File: config.mk
export PLATFORM = asap7
export DESIGN_NAME = mem_port_arbiter
export DESIGN_NICKNAME = d
export VERILOG_FILES = /design/src/rtl/mem_pkg.sv /design/src/rtl/rr_picker.sv /design/src/rtl/mem_port_arbiter.sv
export SDC_FILE = /design/constraint.sdc
export NUM_CORES = 1
export LEC_CHECK = 0
export BUFFER_PORTS_ARGS = -buffer_cell BUFx2_ASAP7_75t_R
export CAP_MARGIN = 5
export CORE_MARGIN = 1.2
export CORE_UTILIZATION = 45
export CORNER = TC
export DETAILED_ROUTE_END_ITERATION = 16
export PLACE_DENSITY = 0.76
export SLEW_MARGIN = 40
export SYNTH_ARGS = -nofsm -noshare
export SYNTH_HDL_FRONTEND = slang
export SYNTH_HIERARCHICAL = 1
export SYNTH_MINIMUM_KEEP_SIZE = 0
export SYNTH_SLANG_ARGS = --single-unit
File: constraint.sdc
# times in ps, capacitances in fF
create_clock -name clk -period 510 [get_ports clk]
set_input_delay 51 -clock clk [delete_from_list [all_inputs] [get_ports clk]]
set_output_delay 51 -clock clk [all_outputs]
set_load 10 [all_outputs]
File: src/rtl/mem_pkg.sv
// Shared types for the external-memory channel: command word layout and arbiter FSM states.
package mem_pkg;

    localparam int MEM_DATA_WIDTH = 32;

    typedef struct packed {
        logic [31:0] address;
        logic [31:0] length;
        logic        read_not_write;
    } MemoryCommand;

    localparam int CMD_W = $bits(MemoryCommand);

    typedef enum logic [1:0] {
        ST_IDLE  = 2'd0,
        ST_ISSUE = 2'd1,
        ST_XFER  = 2'd2
    } arb_state_e;

endpackage

File: src/rtl/rr_picker.sv
// Combinational round-robin search: first set bit of req starting just after 'last', wrapping.
module rr_picker #(
    parameter  int N  = 4,
    localparam int IW = (N > 1) ? $clog2(N) : 1
) (
    input  logic [N-1:0]  req,
    input  logic [IW-1:0] last,
    output logic          found,
    output logic [IW-1:0] idx
);

    int cand;

    always_comb begin
        found = 1'b0;
        idx   = '0;
        cand  = 0;
        for (int k = 1; k <= N; k++) begin
            cand = (int'(last) + k) % N;
            if (!found && req[cand[IW-1:0]]) begin
                found = 1'b1;
                idx   = cand[IW-1:0];
            end
        end
    end

endmodule

File: src/rtl/mem_port_arbiter.sv
// Round-robin arbiter sharing one MIG command/write/read channel set among NUM_PORTS requesters.
// A grant covers one whole command, including every data beat, before the next decision.
module mem_port_arbiter
    import mem_pkg::*;
#(
    parameter  int NUM_PORTS  = 4,
    parameter  int DATA_WIDTH = MEM_DATA_WIDTH,
    localparam int GW         = $clog2(NUM_PORTS)
) (
    input  logic                                 clk,
    input  logic                                 reset,
    input  logic [NUM_PORTS-1:0]                 req_cmd_valid,
    output logic [NUM_PORTS-1:0]                 req_cmd_ready,
    input  logic [NUM_PORTS-1:0][CMD_W-1:0]      req_cmd_data,
    input  logic [NUM_PORTS-1:0]                 req_wr_valid,
    output logic [NUM_PORTS-1:0]                 req_wr_ready,
    input  logic [NUM_PORTS-1:0][DATA_WIDTH-1:0] req_wr_data,
    output logic [NUM_PORTS-1:0]                 req_rd_valid,
    input  logic [NUM_PORTS-1:0]                 req_rd_ready,
    output logic [DATA_WIDTH-1:0]                req_rd_data,
    output logic                                 mem_cmd_valid,
    input  logic                                 mem_cmd_ready,
    output logic [CMD_W-1:0]                     mem_cmd_data,
    output logic                                 mem_wr_valid,
    input  logic                                 mem_wr_ready,
    output logic [DATA_WIDTH-1:0]                mem_wr_data,
    input  logic                                 mem_rd_valid,
    output logic                                 mem_rd_ready,
    input  logic [DATA_WIDTH-1:0]                mem_rd_data,
    output logic [GW-1:0]                        grant_id,
    output logic                                 busy
);

    arb_state_e   state_q, state_d;
    logic [GW-1:0] rr_last_q, rr_last_d;
    logic [GW-1:0] grant_id_q, grant_id_d;
    MemoryCommand cur_cmd_q, cur_cmd_d;
    logic [31:0]  beat_cnt_q, beat_cnt_d;

    logic                 pick_found;
    logic [GW-1:0]        pick_idx;
    logic [NUM_PORTS-1:0] cmd_ready_c;
    logic                 beat;

    rr_picker #(.N(NUM_PORTS)) u_rr_picker (
        .req   (req_cmd_valid),
        .last  (rr_last_q),
        .found (pick_found),
        .idx   (pick_idx)
    );

    always_ff @(posedge clk or negedge reset) begin
        if (!reset) begin
            state_q    <= ST_IDLE;
            rr_last_q  <= GW'(NUM_PORTS - 1);
            grant_id_q <= '0;
            cur_cmd_q  <= '0;
            beat_cnt_q <= '0;
        end else begin
            state_q    <= state_d;
            rr_last_q  <= rr_last_d;
            grant_id_q <= grant_id_d;
            cur_cmd_q  <= cur_cmd_d;
            beat_cnt_q <= beat_cnt_d;
        end
    end

    always_comb begin
        state_d       = state_q;
        rr_last_d     = rr_last_q;
        grant_id_d    = grant_id_q;
        cur_cmd_d     = cur_cmd_q;
        beat_cnt_d    = beat_cnt_q;
        cmd_ready_c   = '0;
        mem_cmd_valid = 1'b0;
        mem_wr_valid  = 1'b0;
        mem_wr_data   = '0;
        req_wr_ready  = '0;
        req_rd_valid  = '0;
        mem_rd_ready  = 1'b0;
        beat          = 1'b0;

        case (state_q)
            ST_IDLE: begin
                // Ready is only raised for the winner, so the handshake is implied by pick_found.
                if (pick_found) begin
                    cmd_ready_c[pick_idx] = 1'b1;
                    cur_cmd_d             = MemoryCommand'(req_cmd_data[pick_idx]);
                    grant_id_d            = pick_idx;
                    beat_cnt_d            = '0;
                    state_d               = ST_ISSUE;
                end
            end
            ST_ISSUE: begin
                mem_cmd_valid = 1'b1;
                if (mem_cmd_ready) begin
                    if (cur_cmd_q.length != 32'd0) begin
                        state_d = ST_XFER;
                    end else begin
                        state_d   = ST_IDLE;
                        rr_last_d = grant_id_q;
                    end
                end
            end
            ST_XFER: begin
                if (!cur_cmd_q.read_not_write) begin
                    mem_wr_valid             = req_wr_valid[grant_id_q];
                    mem_wr_data              = req_wr_data[grant_id_q];
                    req_wr_ready[grant_id_q] = mem_wr_ready;
                    beat                     = req_wr_valid[grant_id_q] && mem_wr_ready;
                end else begin
                    req_rd_valid[grant_id_q] = mem_rd_valid;
                    mem_rd_ready             = req_rd_ready[grant_id_q];
                    beat                     = mem_rd_valid && req_rd_ready[grant_id_q];
                end
                if (beat) begin
                    beat_cnt_d = beat_cnt_q + 32'd1;
                    if (beat_cnt_q == cur_cmd_q.length - 32'd1) begin
                        state_d   = ST_IDLE;
                        rr_last_d = grant_id_q;
                    end
                end
            end
            default: state_d = ST_IDLE;
        endcase
    end

    // Gate with reset so no requester sees a ready pulse while the block is held in reset.
    assign req_cmd_ready = cmd_ready_c & {NUM_PORTS{reset}};
    assign mem_cmd_data  = cur_cmd_q;
    assign req_rd_data   = mem_rd_data;
    assign grant_id      = grant_id_q;
    assign busy          = (state_q != ST_IDLE);

endmodule

### Word level (Yosys, flattened, before mapping)

Cells that the tools add are included.

| operators by class | value |
|---|---|
| multiplexer cells | 57 |
| eq/ne operators | 8 |
| order comparisons | 8 |
| bitwise operators | 3 |
| reductions and logical operators | 19 |
| $add $sub $neg | 6 |

Operators with widths:

| operator | number |
|---|---|
| 2-to-1 mux 32 bit | 5 |
| binary-select mux 65 bit (select 2 bit) | 1 |
| 2-to-1 mux 65 bit | 1 |
| binary-select mux 32 bit (select 2 bit) | 1 |
| case mux 32 bit (2 select lines) | 1 |
| adder 32 x 1 -> 32 bit (second input constant) | 1 |
| equality test 32 bit | 1 |
| nonzero test 32 bit | 1 |
| subtractor 32 x 1 -> 32 bit (second input constant) | 1 |
| 2-to-1 mux 2 bit | 13 |
| 2-to-1 mux 4 bit | 6 |
| 2-to-1 mux 1 bit | 19 |
| less-than comparator 2 x 3 -> 1 bit (second input constant) | 6 |
| bitwise AND 4 bit | 3 |
| binary-select mux 1 bit (select 2 bit) | 6 |
| != test 2 bit (second input constant) | 5 |
| logical AND 1 bit | 7 |
| case mux 2 bit (3 select lines) | 1 |
| nonzero test 2 bit | 3 |
| AND reduction 5 bit | 1 |
| adder 2 x 1 -> 2 bit (second input constant) | 2 |
| adder 2 bit (second input constant) | 2 |
| demux 1 bit (select 2 bit) | 2 |
| greater-or-equal comparator 2 x 1 -> 1 bit (second input constant) | 2 |
| 8 further kinds | 10 |

| word-level totals | value |
|---|---|
| output and inout bits | 147 |
| input port bits | 437 |
| word-level logic and storage cells | 108 |
| register bits | 103 |

### Depth between registers and ports, before layout

Gate-level depths: netlist of the first run.

| logic depth | value |
|---|---|
| word-level depth | 20 |
| mapped depth | 12 |
| depth with buffers taken out | 10 |

### Hierarchy

The synthesis of the first run kept the hierarchy.

Modules (own cells, without submodules):

| module | cells each | seq. area each (µm²) | times used | area each (µm²) |
|---|---|---|---|---|
| mem_port_arbiter | 1,306 | 39.045 | 1 | 149.474 |
| rr_picker | 16 | 0.000 | 1 | 1.298 |

### Least setup slack after synthesis of the first run

No wires, ideal clock.

| path | value |
|---|---|
| path type | reg-to-reg |
| from | reg beat_cnt_q[1] |
| to | reg beat_cnt_q[31] |
| data required time | 491.5 ps |
| slack | 81.0 ps |
| path buffers | 1 |
| library setup time | 18.5 ps |
| stages on the path, launching flop included | 10 |
| period minus slack after synthesis | 429.0 ps |
| arrival | 410.4 ps |
| cells stage by stage | DFFASRHQNx1 > BUFx6f > OR3x1 > OR5x1 > OR5x1 > OR3x1 > OR4x2 > OR5x1 > XOR2x2 > AND2x4 |

| between the ends | value |
|---|---|
| longest elaborated chain between the ends | 3 |

RTL lines:

| what | RTL line | text |
|---|---|---|
| from (decl) | mem_port_arbiter.sv:38 | `logic [31:0] beat_cnt_q, beat_cnt_d;` |
| from (signal assigned) | mem_port_arbiter.sv:64 | `beat_cnt_q <= beat_cnt_d;` |
| adder 32 x 1 -> 32 bit | mem_port_arbiter.sv:117 | `beat_cnt_d = beat_cnt_q + 32'd1;` |
| 2-to-1 mux 32 bit | mem_port_arbiter.sv:116 | `if (beat) begin` |
| case mux 32 bit (2 select lines) | mem_port_arbiter.sv:83 | `case (state_q)` |

Every way passes these cells. The select of a mux whose other input is x is not followed.
A chain may end at the register's enable or synchronous reset.

### Worst setup path after layout of the first run

| path | value |
|---|---|
| from | reg grant_id_q[0], in the netlist grant_id[0] |
| to | out mem_wr_data[26] |

| between the ends | value |
|---|---|
| longest elaborated chain between the ends | 4 |

RTL lines:

| what | RTL line | text |
|---|---|---|
| from (decl) | mem_port_arbiter.sv:36 | `logic [GW-1:0] grant_id_q, grant_id_d;` |
| from (signal assigned) | mem_port_arbiter.sv:62 | `grant_id_q <= grant_id_d;` |
| binary-select mux 32 bit (select 2 bit) | mem_port_arbiter.sv:108 | `mem_wr_data = req_wr_data[grant_id_q];` |
| 2-to-1 mux 32 bit (not written as such) | mem_port_arbiter.sv:108 |  |
| 2-to-1 mux 32 bit | mem_port_arbiter.sv:106 | `if (!cur_cmd_q.read_not_write) begin` |
| 2-to-1 mux 32 bit | mem_port_arbiter.sv:83 |  |
| to (decl) | mem_port_arbiter.sv:26 | `output logic [DATA_WIDTH-1:0] mem_wr_data,` |

Every way passes these cells. The select of a mux whose other input is x is not followed.

==> results of run 1 <==
-- power groups by stage --
| stage | combinational [W] | clock [W] | sequential (W) |
|---|---|---|---|
| floorplan | 0.00129 | 0 | 0.000395 |
| global placement | 0.00154 | 0 | 0.000416 |
| detailed placement | 0.00156 | 0 | 0.000418 |
| CTS | 0.00156 | 0.000149 | 0.000410 |
| global route | 0.00161 | 0.000156 | 0.000416 |
| finish | 0.00156 | 0.000148 | 0.000411 |
-- layout by cell type (no fill, tap or decap), drive strengths merged --
| cell type | count |
|---|---|
| AND5 | 8 |
| AOI221 | 1 |
| OR4 | 19 |
| AND2 | 222 |
| AND3 | 44 |
| NOR2 | 14 |
| OA21 | 15 |
| AO21 | 276 |
| CKINVDC | 2 |
| AOI21 | 5 |
| INV | 102 |
| NAND3 | 5 |
| OR5 | 9 |
| AO32 | 2 |
| AOI22 | 1 |
| AO211 | 2 |
| OAI21 | 9 |
| NAND2 | 22 |
| AOI211 | 3 |
| AO31 | 2 |
| XOR2 | 25 |
| NOR3 | 3 |
| OA211 | 107 |
| DFFASRHQN | 103 |
| AND4 | 32 |
| OR2 | 107 |
| XNOR2 | 33 |
| AO22 | 1 |
| OR3 | 19 |
| OA31 | 1 |
| TIEHI | 103 |
| OA221 | 1 |
| BUF | 560 |
-- metrics by stage --
stage                     hold WS [ps]  total power [W]  std cells  util, %  setup slack [ps]
final                            18.35         0.002123       1992    58.62             23.09
after floorplan                  24.33         0.001688       1424        -             81.02
after global routing             15.43         0.002182       1992    58.62             1.931
after CTS                       0.4296         0.002121       1990    58.46             4.798
after global placement           55.17         0.001959       1969    57.56             64.54
after detailed placement         56.45         0.001977       1972    57.69             58.49
-- state kept, by name (all words and copies together) (netlist names) --
| register | count |
|---|---|
| mem_cmd_data | 65 |
| grant_id | 2 |
| beat_cnt_q | 32 |
| rr_last_q | 2 |
| state_q | 2 |
-- final timing paths --
kind,startpoint,end,slack [ps],cells past startpoint
hold / removal,mem_cmd_ready,state_q[0],18,4
setup reg to reg,beat_cnt_q[1],beat_cnt_q[31],51,8
min in group asynchronous,reset,mem_cmd_data[33],19,3
hold reg to reg,mem_cmd_data[62],mem_cmd_data[62],68,2
setup / recovery,grant_id[0],mem_wr_data[26],23,7
max in group asynchronous,reset,rr_last_q[1],401,3
-- what timing repair did --
action                                 4_1_cts  5_1_grt
setup buffers                                0        0
gates resized for setup                      1        3
pin swaps                                    0        0
hold buffers                                 2        1
setup endpoints to repair                    1       32
endpoints found under the hold margin       13        1
-- cell families (layout without fill, tap and decap cells) --
family / after synthesis / after routing / synth area share (%)
AOI/OAI and AO/OA: 426 / 426 / 28.13
buffers and inverters: 230 / 664 / 9.274
xor gates and xnor gates: 58 / 58 / 6.170
DFF: 103 / 103 / 25.90
other: 1 / 103 / 0.02901
and+or+nand+nor: 504 / 504 / 30.50
-- cell type report --
cell class / count / area, µm² / area share, %
clock inverters: 6 / 1.239 / 0.6403
repair buffers: 550 / 41.68 / 21.54
clock buffers: 10 / 1.123 / 0.5800
flip-flops and latches: 103 / 39.05 / 20.17
inverters: 98 / 4.345 / 2.245
multi-input cells: 988 / 97.72 / 50.48
well taps: 134 / 3.907 / 2.019
tie cells: 103 / 4.505 / 2.328
-- worst max-delay path: cells and delay by family (launching register included) --
family	cells	cell delay [ps]
and+or+nand+nor	1	23
buffers and inverters	4	144
DFF	1	96
AOI/OAI and AO/OA	2	74
-- routing by layer --
layer | global-route usage, % | vias to the layer above | wire, µm
M7 | 0 | - | 0
M6 | 0.5075 | 2 | 16
M5 | 5.749 | 38 | 377
M4 | 8.836 | 334 | 848
M3 | 24.82 | 1187 | 2148
M2 | 26.56 | 7327 | 1552
M1 | - | 5472 | -
==> results.md, run 1 <==
- Die width: between 20 and 25 µm
- Clock Power Share: approximately 7.0%
- Worst-Margin Slew: between 150 and 200 ps
- ANT cells: 0
- Vias in the first global route: roughly 13000
- Core ar.: approximately 330 µm²
- Synthesized netlist cell count: 1322
- Comb power frac: about 74%
- Max-slew headroom: a little over two fifths
- Clk sink count: 103
- Max Cap Viol: 0
- Slowest cell on the critical path: DFFASRHQNx1
- Fillers: ~1900
- Most frequent cell after synthesis: AO21x1
- Area delta synth->final: 28.38%
- Synth area leader: DFFASRHQNx1
- Final WL: ~4.9 mm
- Final Cell Area: ~190 µm²
- Die Ht: just over 20 µm
- Power Density: about 11000 nW/µm²
- Pre-Repair DR Iteration Count: 4
- Final-report setup violation count: 0
- Clock Latency Late Sink: between 70 and 80 ps
- Worst Path Arrival: 436 ps
- Startpoint types: flip-flop
- Initial Util: about 46%
- Synth cell count leaders: AO21x1, AND2x2, BUFx2
- Netlist cell types: 35
- CP max stage delay: between 90 and 100 ps
- Cell area after synthesis: 150.8 µm²
- Crit-path cells: BUFx6f, INVx2, BUFx6f, AO21x1, OR2x2, OA211x2, BUFx2
- Peak supply drop: between 3 and 4 mV
- Synth top area share: approximately 26%
- Warnings from Yosys: 33
- Fin nets: about 2300
- DRC errors left: 0
- Fraction of layout cells with a size suffix above 1: between 50% and 60%
- Pint: ~0.00098 W
- Initial drt markers: 315
- Crit share post-route: between 90% and 100%
- Asr flop ratio synth: between 90% and 100%
- GPL Wtd Cong: between 0.5 and 0.6
- Clock Path Buffers: 2
- Crit path capture type: output pin
- Worst Path Class, Setup: flip-flop to output pin
- Switching part of the total: a little over half
- Seq/Total Area, Yosys: 25.90%
- Clock slew at reported path FFs: around 35 ps
- Max-slew violations: 0
- RSZ-0062 raised after global routing: no
- Area contributors post-synth: DFFASRHQNx1, AO21x1, AND2x2
- NetSw: 0.001147 W
- Crit Path Max Fanout: 70
- Via density: 7.209
- I/O Pins: roughly 600
- P_leak: 158.0 nW
- Status: finished, final reports clean
- Post-Place Cell Area: approximately 190 µm²
- Hold WC Path Type: input pin to flip-flop
- Top cell by count, worst path: BUFx6f
- Final antenna-violating net count: 0
- CTS tree: done
- CTS Root Cell: BUFx4
- GRT Util Overall: 13.38%
- Max Clock Freq: roughly 2100 MHz
- Seq pwr share: between 15 and 20%
- Final number of hold-violating endpoints: 0
- Largest net degree at the start of global routing: 100
- DP Wirelength: between 4 and 5 mm
- Site Rows: 67
- WP data required: 459 ps
- Total die area: ~430 µm²
- GR Overflow Total: 0
- H-tree depth: 3
- CTS Buf Count: 9
- Period minus WS final: 486.9 ps
- Post-synthesis register bit count: approximately 100
- Vias: ~14000
- Clock skew: around 6.1 ps
- Final TNS setup: 0 ps
- Most used DFF post-synth: DFFASRHQNx1
- WL/cell: approximately 2.5 µm
- First-pass GRT wire length: 7.288 mm
- Mapped Avg Cell Area: 0.1140 µm²
- Port bufs: roughly 520
(Power assumes the default switching activity.)
==> inputs of run 2 (changes only) <==
--- a/config.mk
+++ b/config.mk
@@ -7,11 +7,14 @@
 export LEC_CHECK = 0
 export BUFFER_PORTS_ARGS = -buffer_cell BUFx2_ASAP7_75t_R
 export CAP_MARGIN = 5
+export CELL_PAD_IN_SITES_DETAIL_PLACEMENT = 2
+export CELL_PAD_IN_SITES_GLOBAL_PLACEMENT = 2
 export CORE_MARGIN = 1.2
-export CORE_UTILIZATION = 45
+export CORE_UTILIZATION = 28
 export CORNER = TC
 export DETAILED_ROUTE_END_ITERATION = 16
-export PLACE_DENSITY = 0.76
+export MAX_ROUTING_LAYER = M5
+export PLACE_DENSITY = 0.82
 export SLEW_MARGIN = 40
 export SYNTH_ARGS = -nofsm -noshare
 export SYNTH_HDL_FRONTEND = slang
==> run 2 against run 1 <==
Setup slack worse by 6.9 ps. Global-route usage is 0.94 points higher. Combinational power hardly changed. Clock skew is 2.5 ps lower. Wire length is 25% higher. Register-to-register slack worse by 3 ps. Maximum frequency is 1.4% lower. Sequential power hardly changed. Die area is 53% higher.
==> results.md, run 2 (synthesis gave the netlist of run 1 again) <==
- Status: finished, final reports clean
- Vias in the first global route: 14650
- DRT M2 WL: roughly 2.2 mm
- Total die area: between 600 and 700 µm²
- Initial Util: between 20% and 30%
- Max-slew headroom: about 52%
- Worst Path Arrival: between 400 and 500 ps
- Port bufs: between 500 and 600
- Clock skew: 3.603 ps
- GPL Wtd Cong: about 0.64
- CTS Buf Count: 9
- Clk sink count: 103
- Die Ht: approximately 26 µm
- Startpoint types: flip-flop
- Slowest cell on the critical path: BUFx4
- Site Rows: 85
- Core ar.: between 500 and 600 µm²
- Area delta synth->final: 29.50%
- First-pass GRT wire length: 8.821 mm
- P_leak: 159.5 nW
- Crit path launch: rr_last_q[1]
- Via density: about 7.2
- Hold WC Path Type: input pin to async pin
- Max Clock Freq: about 2000 MHz
- Die width: approximately 26 µm
- Top cell by count, worst path: INVx1
- Crit path capture type: output pin
- Fin nets: between 2000 and 2500
- Crit-path cells: INVx1, INVx1, OR3x1, OA211x2, AOI21x1, BUFx4, AND4x1, BUFx2
- Max FFs per register: 65
- Peak supply drop: ~2.4 mV
- GR Overflow Total: 0
- Worst Path Class, Setup: flip-flop to output pin
- Largest net degree at the start of global routing: slightly below 60
- WL/cell: 3.037 µm
- GRT Util Overall: 14.32%
- I/O Pins: 584
- Final number of hold-violating endpoints: 0
- Final WL: 6.184 mm
- Commonest non-fill, non-tap cell in the layout: BUFx2
- H-tree depth: 3
- Clock slew at reported path FFs: roughly 19 ps
- Initial drt markers: a little under 300
- CP max stage delay: about 65 ps
- Final-report setup violation count: 0
- DRC errors left: 0
- Power Density: 11150 nW/µm²
- RSZ-0062 raised after global routing: no
- Crit share post-route: between 90 and 100%
- Crit Path Max Fanout: 48
- Max Cap Viol: 0
- DP Wirelength: ~5.2 mm
- CTS tree: done
- Max-slew violations: 0
- Clock Path Buffers: 2
- ANT cells: 0
- Pre-Repair DR Iteration Count: 4
- Clock Latency Late Sink: around 60 ps
- Final antenna-violating net count: 0
- Worst-Margin Slew: 152.1 ps
- Final Util: roughly 37%
- Final TNS setup: 0 ps
- WP data required: roughly 460 ps
- CTS Root Cell: BUFx8
- Commonest non-fill, non-tap cells in the layout: BUFx2, AO21x1, AND2x2
- # Post-CTS Setup Buffers: 0
- M3 wire length: roughly 2.8 mm
- Fraction of layout cells with a size suffix above 1: approximately three fifths
- M4 WL: 785 µm
- Fillers: roughly 3500
- Vias: approximately 15000
- Period minus WS final: between 400 and 500 ps
- R2R Path Start: beat_cnt_q[0]
==> run 2: changes by cell type in the layout (fill, tap and decap cells not counted), sizes merged <==
cell,delta
CKINVDC,-1
BUF,+11
INV,-2
==> run 2: per-stage QoR <==
stage          total power, W  hold WS (ps)  area, µm²  cells  setup WS, ps
6_report             0.002177         17.20      195.3   2036         16.21
5_1_grt              0.002250         14.24      195.3   2036         1.867
4_1_cts              0.002190         15.39      195.0   2034         15.94
3_5_place_dp         0.002018         69.57      192.3   2017         56.04
3_3_place_gp         0.001994         68.68      191.8   2014         63.05
2_1_floorplan        0.001688         24.33      155.2   1424         81.02
==> run 2: critical path: cells and delay by family, from the launching register on <==
| kind | cells | cell delay [ps] |
|---|---|---|
| buf+inv | 4 | 155 |
| simple gates | 2 | 78 |
| compound gates | 2 | 68 |
| flops | 1 | 57 |
==> run 2: report_power, final <==
part           leakage, nW  internal [W]  switching (W)
clock                 3.23     0.0000839      0.0000878
sequential            16.8      0.000327      0.0000867
combinational          140      0.000603       0.000988
==> run 2: path summary, 6_finish.rpt <==
| check | end | cells past startpoint | slack [ps] |
|---|---|---|---|
| setup reg to reg | beat_cnt_q[31] | 8 | 48 |
| min in group clk | state_q[0] | 3 | 19 |
| setup / recovery | req_cmd_ready[3] | 8 | 16 |
| max in group asynchronous | rr_last_q[1] | 3 | 337 |
| hold reg to reg | mem_cmd_data[35] | 2 | 70 |
| hold / removal | mem_cmd_data[62] | 2 | 17 |
==> run 2: cell type report <==
class / instances / area, µm² / share of cell area [%]
Multi-Input combinational cell: 988 / 97.72 / 50.04
Clock buffer: 13 / 2.129 / 1.090
Tie cell: 103 / 4.505 / 2.307
Inverter: 98 / 4.359 / 2.233
Sequential cell: 103 / 39.05 / 20.00
Tap cell: 170 / 4.957 / 2.539
Timing Repair Buffer: 558 / 42.05 / 21.54
Clock inverter: 3 / 0.4957 / 0.2539
==> run 2: layer usage <==
layer	part of all wire, %	global-route usage, %
M3	44	21.52
M6	0	-
M5	7.1	4.452
M4	13	6.082
M7	0	-
M2	36	21.98
==> run 2: what timing repair did <==
item,CTS,global route
hold buffers,1,0
hold endpoints to repair,4,0
gates resized for setup,0,3
setup endpoints to repair,0,2
==> inputs of run 3 (changes only) <==
--- a/config.mk
+++ b/config.mk
@@ -14,7 +14,7 @@
 export CORNER = TC
 export DETAILED_ROUTE_END_ITERATION = 16
 export MAX_ROUTING_LAYER = M5
-export PLACE_DENSITY = 0.82
+export PLACE_DENSITY_LB_ADDON = 0.1
 export SLEW_MARGIN = 40
 export SYNTH_ARGS = -nofsm -noshare
 export SYNTH_HDL_FRONTEND = slang
==> run 3 against run 2 <==
First-iteration DRC count decreased by 16%. Combinational power about the same. Register-to-register slack improved by 3 ps. Sequential power about the same. Core utilization decreased by 0.13 points. Global-route usage increased by 0.090 points. Clock skew increased by 2.4 ps. Critical path depth unchanged. Flip-flop and latch count unchanged. Wire length increased by 0.86%. Setup slack improved by 15 ps.
==> results.md, run 3 (synthesis gave the netlist of run 1 again) <==
- First-pass GRT wire length: a little under 9 mm
- Max-slew violations: 0
- R2R Path Start: beat_cnt_q[0]
- Switching part of the total: a little over half
- Port bufs: 519
- Area delta synth->final: 29.05%
- Clock Power Share: 7.9%
- Worst-Margin Slew: approximately 160 ps
- ANT cells: 0
- Max FFs per register: 65
- Vias: ~14000
- Initial drt markers: between 200 and 250
- Hold WC Path Type: input pin to async pin
- Seq pwr share: between 10% and 20%
- Die width: ~26 µm
- Peak supply drop: roughly 2.2 mV
- Fraction of layout cells with a size suffix above 1: between 50% and 60%
- Crit path capture type: output pin
- Crit share post-route: 93.97%
- Worst Path Class, Setup: flip-flop to output pin
- DP Wirelength: roughly 5 mm
- M3 wire length: approximately 2.6 mm
- Clock slew at reported path FFs: roughly 23 ps
- Commonest non-fill, non-tap cells in the layout: BUFx2, AO21x1, AND2x2
- H-tree depth: 3
- NetSw: approximately 0.0012 W
- Core ar.: between 500 and 600 µm²
- CTS Buf Count: 9
- Site Rows: 85
- WP data required: around 460 ps
- P_leak: around 160 nW
- End point of the critical path: req_cmd_ready[3]
- Flop2flop setup slack: around 51 ps
- Final WL: 6.237 mm
- GR Overflow Total: 0
- DP Worst Slack: about 60 ps
- WL/cell: 3.072 µm
- I/O Pins: between 500 and 600
- Final-report setup violation count: 0
- Clock Latency Late Sink: 62 ps
- Crit path launch: rr_last_q[1]
- Power Density: 11140 nW/µm²
- Commonest non-fill, non-tap cell in the layout: BUFx2
- Vias in the first global route: roughly 14000
- Largest net degree at the start of global routing: 81
- Final number of hold-violating endpoints: 0
- Worst Path Arrival: around 430 ps
- Comb power frac: roughly 73%
- R2r worst-path depth: 8
- R2R Path End: beat_cnt_q[31]
- Initial Util: 28.43%
- Max Clock Freq: 2087 MHz
- Post-route worst setup slack: 30.75 ps
- CTS Root Cell: BUFx8
- Period minus WS final: roughly 480 ps
- DRC errors left: 0
- Clock Path Buffers: 2
- Clk sink count: approximately 100
- Final antenna-violating net count: 0
- Fin nets: ~2300
- Startpoint types: flip-flop
- Pint: 0.001000 W
- M4 WL: around 720 µm
- Die Ht: around 26 µm
- DRT M2 WL: 2.327 mm
- Max-slew headroom: 50.09%
- GRT Util Overall: about 14%
- Status: finished, final reports clean
- Crit Path Max Fanout: 50
- Clock skew: 5.963 ps
- Max Cap Viol: 0
- Total die area: between 600 and 700 µm²
- Pre-Repair DR Iteration Count: 4
- RSZ-0062 raised after global routing: no
- CTS tree: done
- GPL Wtd Cong: 0.6359
- Via density: between 7 and 8
- Post-cts sizing count: 0
- Final TNS setup: 0 ps
-- run 3: cell types whose count changed in the layout (fill, tap and decap cells not counted), moves of 2 or more --
cell	change
BUFx10	-3
BUFx2	-2
BUFx3	-2
BUFx6f	-2
INVx6	+2
-- run 3: per-layer routing --
layer	vias up	GRT usage, %	share of wire [%]
M1	5476	-	-
M2	7710	22.50	37
M3	835	20.22	42
M4	432	6.740	12
M5	0	5.337	9.2
M6	0	-	0
M7	-	-	0
-- run 3: worst max-delay path, cell delays in order (launching register included) --
cell and delay [ps]:
DFFASRHQNx1 59, INVx1 30, INVx1 22, OR3x1 31, OA211x2 38, AOI21x1 26
BUFx3 58, AND4x1 49, BUFx2 38
-- run 3: through the flow --
step	area, µm²	instances	hold WS (ps)	util [%]	total power (W)
floorplan	155.2	1424	24.33	-	0.001688
global placement	191.7	2012	67.92	36.14	0.002008
detailed placement	191.7	2012	67.22	36.14	0.002015
CTS	194.1	2029	14.83	36.60	0.002187
global route	194.6	2030	11.67	36.68	0.002247
finish	194.6	2030	15.08	36.68	0.002167
-- run 3: final cells by class --
| type | count | area (µm²) |
|---|---|---|
| clock buffers | 10 | 1.750 |
| clock inverters | 6 | 0.6415 |
| fillers | 3495 | 335.9 |
| inverters | 98 | 4.359 |
| multi-input cells | 988 | 97.72 |
| flip-flops and latches | 103 | 39.05 |
| well taps | 170 | 4.957 |
| tie cells | 103 | 4.505 |
| repair buffers | 552 | 41.60 |
-- run 3: timing repair --
item / in CTS / in global routing
hold buffers: 1 / 0
hold endpoints to repair: 23 / 0
setup buffers: 0 / 0
endpoints found under the setup margin: 0 / 0
-- run 3: power groups by stage --
stage	clock [W]	sequential [W]	combinational (W)
2_1_floorplan	0	0.000395	0.00129
3_3_place_gp	0	0.000420	0.00159
3_5_place_dp	0	0.000422	0.00159
4_1_cts	0.000175	0.000416	0.00160
5_1_grt	0.000182	0.000423	0.00164
6_report	0.000171	0.000415	0.00158
-- run 3: worst min-delay path by stage --
stage / cells past startpoint / slack (ps) / startpoint / end
floorplan: 0 / 24 / reset / rr_last_q[0]
global placement: 1 / 68 / reset / mem_cmd_data[64]
detailed placement: 1 / 67 / reset / mem_cmd_data[49]
CTS: 2 / 15 / reset / mem_cmd_data[49]
global route: 2 / 12 / reset / mem_cmd_data[51]
finish: 2 / 15 / reset / mem_cmd_data[51]
